### src/rtl/pipe_merge_if.sv
// Bundles the two upstream beat streams, the global stall, the merged output
// handshake and the sticky overflow flags of pipe_merge.
interface pipe_merge_if #(
  parameter int DATA_W = 32
);
  logic [DATA_W-1:0] in_data_1;
  logic              in_valid_1;
  logic [DATA_W-1:0] in_data_2;
  logic              in_valid_2;
  logic              stall;
  logic [DATA_W-1:0] out_data;
  logic              out_src;
  logic              out_valid;
  logic              out_ready;
  logic              overflow_1;
  logic              overflow_2;

  modport master (
    output in_data_1, in_valid_1, in_data_2, in_valid_2, out_ready,
    input  stall, out_data, out_src, out_valid, overflow_1, overflow_2
  );

  modport slave (
    input  in_data_1, in_valid_1, in_data_2, in_valid_2, out_ready,
    output stall, out_data, out_src, out_valid, overflow_1, overflow_2
  );
endinterface

### src/rtl/pipe_merge.sv
// Merges two upstream pipelines into one stream through per-source FIFOs,
// a round-robin arbiter and a single output register.
module pipe_merge #(
  parameter int DATA_W = 32,
  parameter int DEPTH  = 4
) (
  input  logic         clk,
  input  logic         reset,
  pipe_merge_if.slave  bus
);
  localparam int PW = $clog2(DEPTH);
  localparam int CW = $clog2(DEPTH + 1);
  localparam logic [CW-1:0] FULL = CW'(DEPTH);
  localparam logic [CW-1:0] NEAR = CW'(DEPTH - 1);

  // Index 0 is pipeline 1, index 1 is pipeline 2 throughout.
  logic [1:0]        in_valid;
  logic [DATA_W-1:0] in_data [2];

  logic [DATA_W-1:0] mem_q   [2][DEPTH];
  logic [CW-1:0]     count_q [2];
  logic [CW-1:0]     count_d [2];
  logic [PW-1:0]     wr_q    [2];
  logic [PW-1:0]     rd_q    [2];
  logic [1:0]        ne, push, pop;
  logic [1:0]        ovf_q, ovf_d;
  logic              rr_q, rr_d;
  logic              loadable, load, grant;

  logic [DATA_W-1:0] out_data_q, out_data_d;
  logic              out_src_q, out_src_d;
  logic              out_valid_q, out_valid_d;

  assign in_valid   = {bus.in_valid_2, bus.in_valid_1};
  assign in_data[0] = bus.in_data_1;
  assign in_data[1] = bus.in_data_2;

  // Output handshake: a beat transfers on an edge where out_valid && out_ready;
  // while out_valid is high and out_ready low the register holds and nothing pops.
  always_comb begin
    for (int s = 0; s < 2; s++) ne[s] = (count_q[s] != '0);
    loadable    = !out_valid_q || bus.out_ready;
    load        = loadable && (ne != 2'b00);
    grant       = ne[1] && (!ne[0] || rr_q);
    pop         = 2'b00;
    if (load) pop[grant] = 1'b1;

    // A full FIFO still accepts a beat when its head leaves on the same edge.
    for (int s = 0; s < 2; s++) begin
      push[s]    = in_valid[s] && ((count_q[s] != FULL) || pop[s]);
      ovf_d[s]   = ovf_q[s] | (in_valid[s] & ~push[s]);
      count_d[s] = count_q[s] + CW'(push[s]) - CW'(pop[s]);
    end

    out_data_d  = out_data_q;
    out_src_d   = out_src_q;
    out_valid_d = out_valid_q;
    rr_d        = rr_q;
    if (load) begin
      out_data_d  = mem_q[grant][rd_q[grant]];
      out_src_d   = grant;
      out_valid_d = 1'b1;
      rr_d        = ~rr_q;
    end else if (loadable) begin
      out_valid_d = 1'b0;
    end
  end

  always_ff @(posedge clk) begin
    if (reset) begin
      for (int s = 0; s < 2; s++) begin
        count_q[s] <= '0;
        wr_q[s]    <= '0;
        rd_q[s]    <= '0;
      end
      ovf_q       <= 2'b00;
      rr_q        <= 1'b0;
      out_data_q  <= '0;
      out_src_q   <= 1'b0;
      out_valid_q <= 1'b0;
    end else begin
      for (int s = 0; s < 2; s++) begin
        count_q[s] <= count_d[s];
        wr_q[s]    <= wr_q[s] + PW'(push[s]);
        rd_q[s]    <= rd_q[s] + PW'(pop[s]);
      end
      ovf_q       <= ovf_d;
      rr_q        <= rr_d;
      out_data_q  <= out_data_d;
      out_src_q   <= out_src_d;
      out_valid_q <= out_valid_d;
    end
  end

  // Storage needs no reset: stale entries sit behind a zero count.
  always_ff @(posedge clk) begin
    for (int s = 0; s < 2; s++) begin
      if (push[s]) mem_q[s][wr_q[s]] <= in_data[s];
    end
  end

  // Raised one slot early so the beat already in flight upstream still fits.
  assign bus.stall      = (count_q[0] >= NEAR) || (count_q[1] >= NEAR);
  assign bus.out_data   = out_data_q;
  assign bus.out_src    = out_src_q;
  assign bus.out_valid  = out_valid_q;
  assign bus.overflow_1 = ovf_q[0];
  assign bus.overflow_2 = ovf_q[1];
endmodule

### src/flat_wrapper.sv
// flat-port wrapper written by rule: the top's interface ports become plain ports
module pipe_merge_flat 
#(
  parameter int DATA_W = 32,
  parameter int DEPTH  = 4
)
  (clk, reset, bus_in_data_1, bus_in_valid_1, bus_in_data_2, bus_in_valid_2, bus_out_ready, bus_stall, bus_out_data, bus_out_src, bus_out_valid, bus_overflow_1, bus_overflow_2);
  pipe_merge_if #(.DATA_W(DATA_W)) bus_i ();
  input  logic clk;
  input  logic reset;
  input wire logic [$bits(bus_i.in_data_1)-1:0] bus_in_data_1;
  input wire logic [$bits(bus_i.in_valid_1)-1:0] bus_in_valid_1;
  input wire logic [$bits(bus_i.in_data_2)-1:0] bus_in_data_2;
  input wire logic [$bits(bus_i.in_valid_2)-1:0] bus_in_valid_2;
  input wire logic [$bits(bus_i.out_ready)-1:0] bus_out_ready;
  output wire logic [$bits(bus_i.stall)-1:0] bus_stall;
  output wire logic [$bits(bus_i.out_data)-1:0] bus_out_data;
  output wire logic [$bits(bus_i.out_src)-1:0] bus_out_src;
  output wire logic [$bits(bus_i.out_valid)-1:0] bus_out_valid;
  output wire logic [$bits(bus_i.overflow_1)-1:0] bus_overflow_1;
  output wire logic [$bits(bus_i.overflow_2)-1:0] bus_overflow_2;
  assign bus_i.in_data_1 = bus_in_data_1;
  assign bus_i.in_valid_1 = bus_in_valid_1;
  assign bus_i.in_data_2 = bus_in_data_2;
  assign bus_i.in_valid_2 = bus_in_valid_2;
  assign bus_i.out_ready = bus_out_ready;
  assign bus_stall = bus_i.stall;
  assign bus_out_data = bus_i.out_data;
  assign bus_out_src = bus_i.out_src;
  assign bus_out_valid = bus_i.out_valid;
  assign bus_overflow_1 = bus_i.overflow_1;
  assign bus_overflow_2 = bus_i.overflow_2;
  pipe_merge #(.DATA_W(DATA_W), .DEPTH(DEPTH)) u_core (.clk(clk), .reset(reset), .bus(bus_i));
endmodule
### config.mk
export PLATFORM = ihp-sg13g2
export DESIGN_NAME = pipe_merge_flat
export DESIGN_NICKNAME = d
export VERILOG_FILES = /design/src/rtl/pipe_merge_if.sv /design/src/rtl/pipe_merge.sv /design/src/flat_wrapper.sv
export SDC_FILE = /design/constraint.sdc
export NUM_CORES = 1
export LEC_CHECK = 0
export BUFFER_PORTS_ARGS = -buffer_cell sg13g2_buf_2
export CAP_MARGIN = 20
export CORE_ASPECT_RATIO = 0.8
export CORE_UTILIZATION = 40
export DETAILED_ROUTE_END_ITERATION = 12
export SYNTH_ARGS = -nofsm -noshare
export SYNTH_HDL_FRONTEND = slang
export SYNTH_SLANG_ARGS = --single-unit
### constraint.sdc
create_clock -name clk -period 3.8 [get_ports clk]
set_input_delay 0.95 -clock clk [delete_from_list [all_inputs] [get_ports clk]]
set_output_delay 0.95 -clock clk [all_outputs]
set_load 0.02 [all_outputs]
==> out/metrics.yaml, run 1 <==
tritoncts: "done"
synth_compound_area_share_pct: 2.49
area_growth_pct: 20.9
cts-root-buf: "buf_16"
start_kind: "input pin"
min_period_ns: 2.47
antenna_found_initial: 0
place.gp.congestion: 0.474
ys_top_cells_by_count: "dfrbpq_1 (307), mux2_1 (231), nand2_1 (73)"
netlist.area_leader.share_pct: 60.4
hpwl_um: 33000
drt_first_iter_violations: 242
drv_slew: 0
synthXorXnorAreaFrac_pct: 0.641
die_h_um: 258
ys_seq_elements: 307
cp_cell_sequence: "buf_2, nor2b_1, a21oi_2, o21ai_1, or3_1, buf_2, buf_1, mux2_1"
design.core.area_um2: 61000
clk_path_buf_depth: 3
postCtsSetupRepairBufs: 0
yosysSeqAreaShare_pct: 60.4
finalSetupViolCount: 0
synth_comb_area_leader: "multiplexers"
via_per_inst: 5.70
path_clk_slew_ns: 0.02
pin_count: 106
nFillCells: 3256
yosysMostFrequentCell: "dfrbpq_1"
ir_drop_mv: 7.72
cp.required_ns: 3.94
p_total_w: 0.0101
final_nets: 1435
hp-class: "reg2reg"
fin_skew_ns: 0.00551
placementRows: 58
synthDistinctLibCells: 33
clk_latency_ns: 0.27
yosysTopAreaCell: "dfrbpq_1"
fin_crit_sh_pct: 65.1
first_global_vias: 8832
intPower_w: 0.00830
syn_area_um2: 24900
synth-main-ff-cell: "dfrbpq_1"
hold_buffers: 0
clkPwrFrac_pct: 28.5
cts_resized: 0
numCtsBuffers: 48
comb_power_share_pct: 13.2
remaining_drc_errors: 0
dr.pass1.iters: 5
syn_inst: 900
cts.htree.levels: 3
drv_fanout: 0
ant_nets: 0
drive_gt1_share_pct: 14.5
drv_cap: 0
vias: 7791
fin_tns_setup_ns: 0
gr-usage-all-layers_pct: 7.02
crit_path_max_fanout: 8
endpoint_kind: "flop"
synth_mux_area_share_pct: 28.7
postSynthAreaPerCell_um2: 27.7
critical_path_class: "in2reg"
yosys.area_share.simple_pct: 4.29
die_w_um: 314
wl_um: 43200
clock.fmax_ghz: 0.404
grt_max_degree: 9
cp_slowest_cell: "or3_1"
yosysWarnings: 1
cp_common_cell: "buf_2"
hold_viol: 0
wl_per_cell_um: 31.6
cp_top_family: "buffers and inverters"
rsz0062_at_grt: "false"
grt_pass1_wl_um: 65300
maxSlewHeadroom_pct: 70.9
grt_overflow: 0
swShare_pct: 17.7
die-area_um2: 81000
io_buffers: 105
leakage_nw: 2150
taps: 0
yosys-top-cells-area: "dfrbpq_1 (60%), mux2_1 (17%), mux4_1 (9.8%)"
critPathArrivalTime_ns: 2.62
path_buf_inv: 3
cts_num_sinks: 307
status: "complete, no violations"
p_per_area_nw_per_um2: 335
start_util_pct: 40.8
antennaDiodeCount: 0
power_switching_w: 0.00178
slowest_delay_ns: 0.27
pwr-share-seq_pct: 58.3
tightestPinTransition_ns: 0.731
## layout by cell type (no fill, tap or decap), drive strengths merged, types with 2 or more instances in the layout
master,count
a22oi,33
nand3,7
buf,228
nand2,73
xor2,6
nand3b,2
inv,7
tiehi,307
a21oi,14
a21o,4
nor2,17
dfrbpq,307
mux2,257
xnor2,5
o21ai,8
mux4,64
and2,3
nor3,9
or3,7
nor4,2
nand4,2
## power groups by stage
| stage | combinational, W | sequential (W) | clock, W |
|---|---|---|---|
| after CTS | 0.00134 | 0.00589 | 0.00291 |
| final | 0.00133 | 0.00588 | 0.00288 |
| after detailed placement | 0.00133 | 0.00592 | 0 |
| after floorplan | 0.00103 | 0.00583 | 0 |
| after global routing | 0.00145 | 0.00595 | 0.00302 |
| after global placement | 0.00131 | 0.00590 | 0 |
## kinds of logic (layout without fill, tap and decap cells)
logic type,Yosys count,count (layout)
flops,307,307
mux,321,321
simple gates,126,126
buf+inv,75,235
compound gates,59,59
other cells,1,307
xor+xnor,11,11
## final timing paths
path              cells after the start                       to               startpoint  slack [ns]
hold reg to reg                       2  u_core.bus.out_data[25]  u_core.bus.out_data[25]        0.28
setup / recovery                      8     u_core.mem_q[0][116]            bus_out_ready        1.33
setup reg to reg                      8  u_core.bus.out_data[29]     u_core.count_q[0][1]        1.63
hold / removal                        2  u_core.bus.out_data[25]  u_core.bus.out_data[25]        0.28
## routing by layer
| metal | global-route usage [%] | share of wire, % | wire length, µm | vias to the layer above |
|---|---|---|---|---|
| Metal5 | 0 | 0 | 0 | - |
| Metal4 | 0 | 0.65 | 279 | 0 |
| Metal3 | 12.9 | 50 | 21600 | 37 |
| Metal2 | 15.4 | 49 | 21300 | 3519 |
| Metal1 | - | - | - | 4235 |
## worst min-delay path, stage by stage (launching register included)
cell,delay [ns]
dfrbpq_1,0.17
nand2_1,0.03
nand2_1,0.04
## sequential cells by signal, indices dropped and copies added, names as in the netlist
signal                count
u_core.rr_q               1
u_core.bus.out_src        1
u_core.wr_q               4
u_core.ovf_q              2
u_core.bus.out_valid      1
u_core.rd_q               4
u_core.bus.out_data      32
u_core.mem_q            256
u_core.count_q            6
## final cells by class
type / instances / area, µm² / area share [%]
Sequential cell: 307 / 15000 / 50.0
Multi-Input combinational cell: 517 / 9000 / 29.9
Clock buffer: 50 / 2270 / 7.54
Tie cell: 307 / 2230 / 7.41
Timing Repair Buffer: 178 / 1520 / 5.04
Inverter: 7 / 38.1 / 0.127
## through the flow
stage / cells / hold slack [ns] / worst slack, ns / utilization, % / instance area, µm²
after floorplan: 1206 / 0.287 / 1.77 / - / 27100
after global placement: 1316 / 0.268 / 1.09 / 45.6 / 27800
after detailed placement: 1316 / 0.273 / 1.07 / 45.6 / 27800
after CTS: 1366 / 0.280 / 1.36 / 49.3 / 30100
after global routing: 1366 / 0.295 / 1.23 / 49.3 / 30100
final: 1366 / 0.277 / 1.33 / 49.3 / 30100
No activity file was read; power rests on OpenSTA's default activity.
==> run 2, diff against run 1 <==
==> constraint.sdc (replaced) <==
create_clock -name clk -period 2.2 [get_ports clk]
set_input_delay 0.55 -clock clk [delete_from_list [all_inputs] [get_ports clk]]
set_output_delay 0.55 -clock clk [all_outputs]
set_load 0.02 [all_outputs]
==> out/metrics.yaml, run 2 (same netlist as run 1, synthesis figures left out) <==
status: "complete, no violations"
antenna_found_initial: 0
hpwl_um: 32700
drt_first_iter_violations: 275
tightestPinTransition_ns: 0.380
stdcell_count: 1382
via_per_inst: 5.69
wl_metal3_um: 21500
die_h_um: 258
p_per_area_nw_per_um2: 574
grt_pass1_wl_um: 64500
numCtsBuffers: 48
rsz0062_at_grt: "false"
maxSlewHeadroom_pct: 84.8
fin_tns_setup_ns: 0
critical_path_class: "in2reg"
area_growth_pct: 21.8
min_period_ns: 1.84
crit_path_max_fanout: 8
drv_fanout: 0
critPathArrivalTime_ns: 1.98
hp-class: "reg2reg"
hold_buffers: 0
wl_um: 42400
first_global_vias: 9018
gr-usage-all-layers_pct: 6.90
ant_nets: 0
remaining_drc_errors: 0
finalSetupViolCount: 0
clock.fmax_ghz: 0.543
clk_path_buf_depth: 3
fin_crit_sh_pct: 83.7
final_cell_mix: "dfrbpq_1 (307), tiehi (307), mux2_1 (231)"
ir_drop_mv: 5.87
start_kind: "input pin"
cts.htree.levels: 3
startpoint: "bus_out_ready"
cp.required_ns: 2.34
dpl.cell_count: 1332
dr.pass1.iters: 4
grt_max_degree: 9
drv_slew: 0
cts_num_sinks: 307
die-area_um2: 81000
drive_gt1_share_pct: 15.2
design.core.area_um2: 61000
vias: 7863
grt_overflow: 0
io_buffers: 105
leakage_nw: 2130
min_path_cells: 2
hold_viol: 0
holdWs_ns: 0.278
tritoncts: "done"
path_clk_slew_ns: 0.02
place.gp.congestion: 0.482
metal2Wirelength_um: 20600
clk_latency_ns: 0.26
placementRows: 58
antennaDiodeCount: 0
fin_skew_ns: 0.00450
r2r-start: "u_core.count_q[0][4]"
endpoint_kind: "flop"
largest_reg_flops: 256
cts-root-buf: "buf_16"
reg2reg_depth: 7
pin_count: 106
rr_endpoint: "u_core.mem_q[0][51]"
taps: 0
wl_per_cell_um: 30.6
die_w_um: 314
drv_cap: 0
route.metal4.wl_um: 278
crit_path_end: "u_core.mem_q[0][117]"
start_util_pct: 40.8
p_total_w: 0.0174
final_nets: 1451
postCtsSetupRepairBufs: 0
r2r_setup_slack_ns: 0.45
cts_resized: 0
==> run 2: cell count changes in the layout (fill, tap and decap cells not counted), sizes merged <==
cell,previous run,this run
buf,228,244
==> run 2: metal layers <==
layer,up-vias,GRT usage [%],part of all wire (%)
Metal2,3559,14.9,49
Metal1,4275,-,-
Metal5,-,0,0
Metal4,0,0,0.66
Metal3,29,12.8,51
==> run 2: power by group <==
group	internal [W]	switching [W]
combinational	0.00145	0.000863
sequential	0.00961	0.000548
clock	0.00330	0.00164
==> run 2: worst min path at each step <==
| stage | from | endpoint | slack [ns] |
|---|---|---|---|
| after global placement | u_core.bus.out_data[25] | u_core.bus.out_data[25] | 0.27 |
| after floorplan | u_core.wr_q[0][1] | u_core.wr_q[0][1] | 0.29 |
| after CTS | u_core.bus.out_data[30] | u_core.bus.out_data[30] | 0.28 |
| final | u_core.bus.out_data[18] | u_core.bus.out_data[18] | 0.28 |
| after detailed placement | u_core.bus.out_data[30] | u_core.bus.out_data[30] | 0.27 |
| after global routing | u_core.bus.out_data[18] | u_core.bus.out_data[18] | 0.29 |
==> run 2: layout make-up <==
| type | instances | area, µm² |
|---|---|---|
| fillers | 3292 | 30700 |
| flip-flops and latches | 307 | 15000 |
| multi-input cells | 517 | 9000 |
| clock buffers | 50 | 2270 |
| tie cells | 307 | 2230 |
| repair buffers | 194 | 1760 |
| inverters | 7 | 38.1 |
==> run 2: metrics by stage <==
| stage | utilization, % | setup slack [ns] | area [µm²] |
|---|---|---|---|
| after CTS | 49.7 | 0.398 | 30300 |
| after global placement | 46.0 | 0.131 | 28100 |
| after detailed placement | 46.0 | 0.106 | 28100 |
| after global routing | 49.7 | 0.281 | 30300 |
| final | 49.7 | 0.358 | 30300 |
| after floorplan | - | 0.575 | 27100 |
==> run 2: critical path: stages <==
cell	delay, ns
buf_2	0.06
nor2b_1	0.27
a21oi_2	0.16
o21ai_1	0.25
or3_1	0.24
buf_1	0.25
mux2_1	0.21
==> run 3, diff against run 2 <==
==> constraint.sdc (replaced) <==
create_clock -name clk -period 1.73 [get_ports clk]
set_input_delay 0.4325 -clock clk [delete_from_list [all_inputs] [get_ports clk]]
set_output_delay 0.4325 -clock clk [all_outputs]
set_load 0.02 [all_outputs]
==> out/metrics.yaml, run 3 (same netlist as run 1, synthesis figures left out) <==
status: "complete, no violations"
cp_common_cell: "buf_1"
antennaDiodeCount: 0
tritoncts: "done"
multi_input_area_um2: 9010
drive_gt1_share_pct: 17.5
final_util_pct: 50.2
wl_um: 43900
metal2Wirelength_um: 21600
wl_metal3_um: 22100
ant_nets: 0
place.gp.congestion: 0.474
cts.htree.levels: 3
hp-class: "reg2reg"
p_total_w: 0.0223
ir_drop_mv: 10.3
finalSetupViolCount: 0
dpl_cell_area_um2: 28300
gr-usage-all-layers_pct: 7.17
cts_num_sinks: 307
r2r-start: "u_core.count_q[0][0]"
pin_count: 106
start_kind: "flop"
path_clk_slew_ns: 0.02
rsz0062_at_grt: "false"
slowest_delay_ns: 0.22
area_growth_pct: 23.1
vias: 7922
final_cell_mix: "dfrbpq_1 (307), tiehi (307), mux2_1 (231)"
first_global_vias: 9104
endpoint_kind: "flop"
wl_per_cell_um: 31.6
cp.required_ns: 1.87
drv_cap: 0
leakage_nw: 2120
holdWs_ns: 0.278
hpwl_um: 33400
critical_path_class: "reg2reg"
intPower_w: 0.0183
clk_latency_ns: 0.26
io_buffers: 105
drv_slew: 0
grt_max_degree: 9
dr.pass1.iters: 4
comb_power_share_pct: 13.6
dpl.cell_count: 1338
power_switching_w: 0.00395
clock.fmax_ghz: 0.628
via_per_inst: 5.69
design_area_um2: 30600
swShare_pct: 17.8
startpoint: "u_core.count_q[0][0]"
antenna_found_initial: 0
fin_skew_ns: 0.00507
remaining_drc_errors: 0
hold_viol: 0
maxSlewHeadroom_pct: 86.3
crit_path_max_fanout: 8
die_h_um: 258
numCtsBuffers: 48
pwr-share-seq_pct: 58.1
die-area_um2: 81000
clk_path_buf_depth: 3
cp_cell_sequence: "or3_1, a21oi_2, buf_1, nor2_1, buf_1, nor3_2, buf_1, buf_4, mux2_1"
critPathArrivalTime_ns: 1.73
final_nets: 1461
crit_path_end: "u_core.mem_q[1][28]"
stdcell_count: 1392
grt_pass1_wl_um: 66900
cts-root-buf: "buf_16"
min_period_ns: 1.59
design.core.area_um2: 61000
p_per_area_nw_per_um2: 726
regArea_um2: 15000
grt_overflow: 0
taps: 0
tightestPinTransition_ns: 0.342
largest_reg_flops: 256
r2r_setup_slack_ns: 0.14
placementRows: 58
rr_endpoint: "u_core.mem_q[1][28]"
nFillCells: 3229
cp_slowest_cell: "or3_1"
drt_first_iter_violations: 208
route.metal4.wl_um: 171
start_util_pct: 40.8
reg2reg_depth: 9
die_w_um: 314
drv_fanout: 0
clkPwrFrac_pct: 28.3
fin_crit_sh_pct: 92.0
## run 3: power groups by stage
stage          clock network [W]  logic (W)  registers (W)
3_3_place_gp                   0    0.00297         0.0130
2_1_floorplan                  0    0.00225         0.0128
3_5_place_dp                   0    0.00302         0.0130
5_1_grt                  0.00662    0.00329         0.0131
6_report                 0.00631    0.00303         0.0129
4_1_cts                  0.00637    0.00306         0.0129
## run 3: per-stage QoR
| stage | setup TNS, ns | worst slack (ns) |
|---|---|---|
| after floorplan | 0 | 0.222 |
| after global placement | -0.498 | -0.0270 |
| after detailed placement | -0.975 | -0.0707 |
| after CTS | 0 | 0.112 |
| after global routing | 0 | 0.0140 |
| final | 0 | 0.139 |
## run 3: how the worst min path moves through the flow
stage | startpoint | endpoint | cells after the start
finish | u_core.bus.out_data[29] | u_core.bus.out_data[29] | 2
global route | u_core.bus.out_data[27] | u_core.bus.out_data[27] | 2
CTS | u_core.bus.out_data[5] | u_core.bus.out_data[5] | 2
detailed placement | u_core.bus.out_data[5] | u_core.bus.out_data[5] | 2
global placement | u_core.bus.out_data[1] | u_core.bus.out_data[1] | 2
floorplan | u_core.wr_q[0][1] | u_core.wr_q[0][1] | 2
## run 3: final cells by class
type | count | area share, %
clock buffers | 50 | 7.40
flip-flops and latches | 307 | 49.1
inverters | 7 | 0.124
repair buffers | 204 | 6.72
tie cells | 307 | 7.27
multi-input cells | 517 | 29.4
## run 3: routing by layer
metal	share of wire, %	track usage [%]
Metal4	0.39	0
Metal3	50	13.1
Metal2	49	15.7
Metal5	0	0
## run 3: timing repair
action | in CTS | in global routing
hold buffers | 0 | 0
resized for setup | 0 | 2
setup buffers | 0 | 4
setup endpoints to repair | 0 | 12
## run 3: critical path, delay by kind of cell, from the launching register on
family                 cells  cell delay (ns)
buffers and inverters      4             0.58
DFF                        1             0.19
AOI/OAI and AO/OA          1             0.10
muxes                      1             0.18
and+or+nand+nor            3             0.42
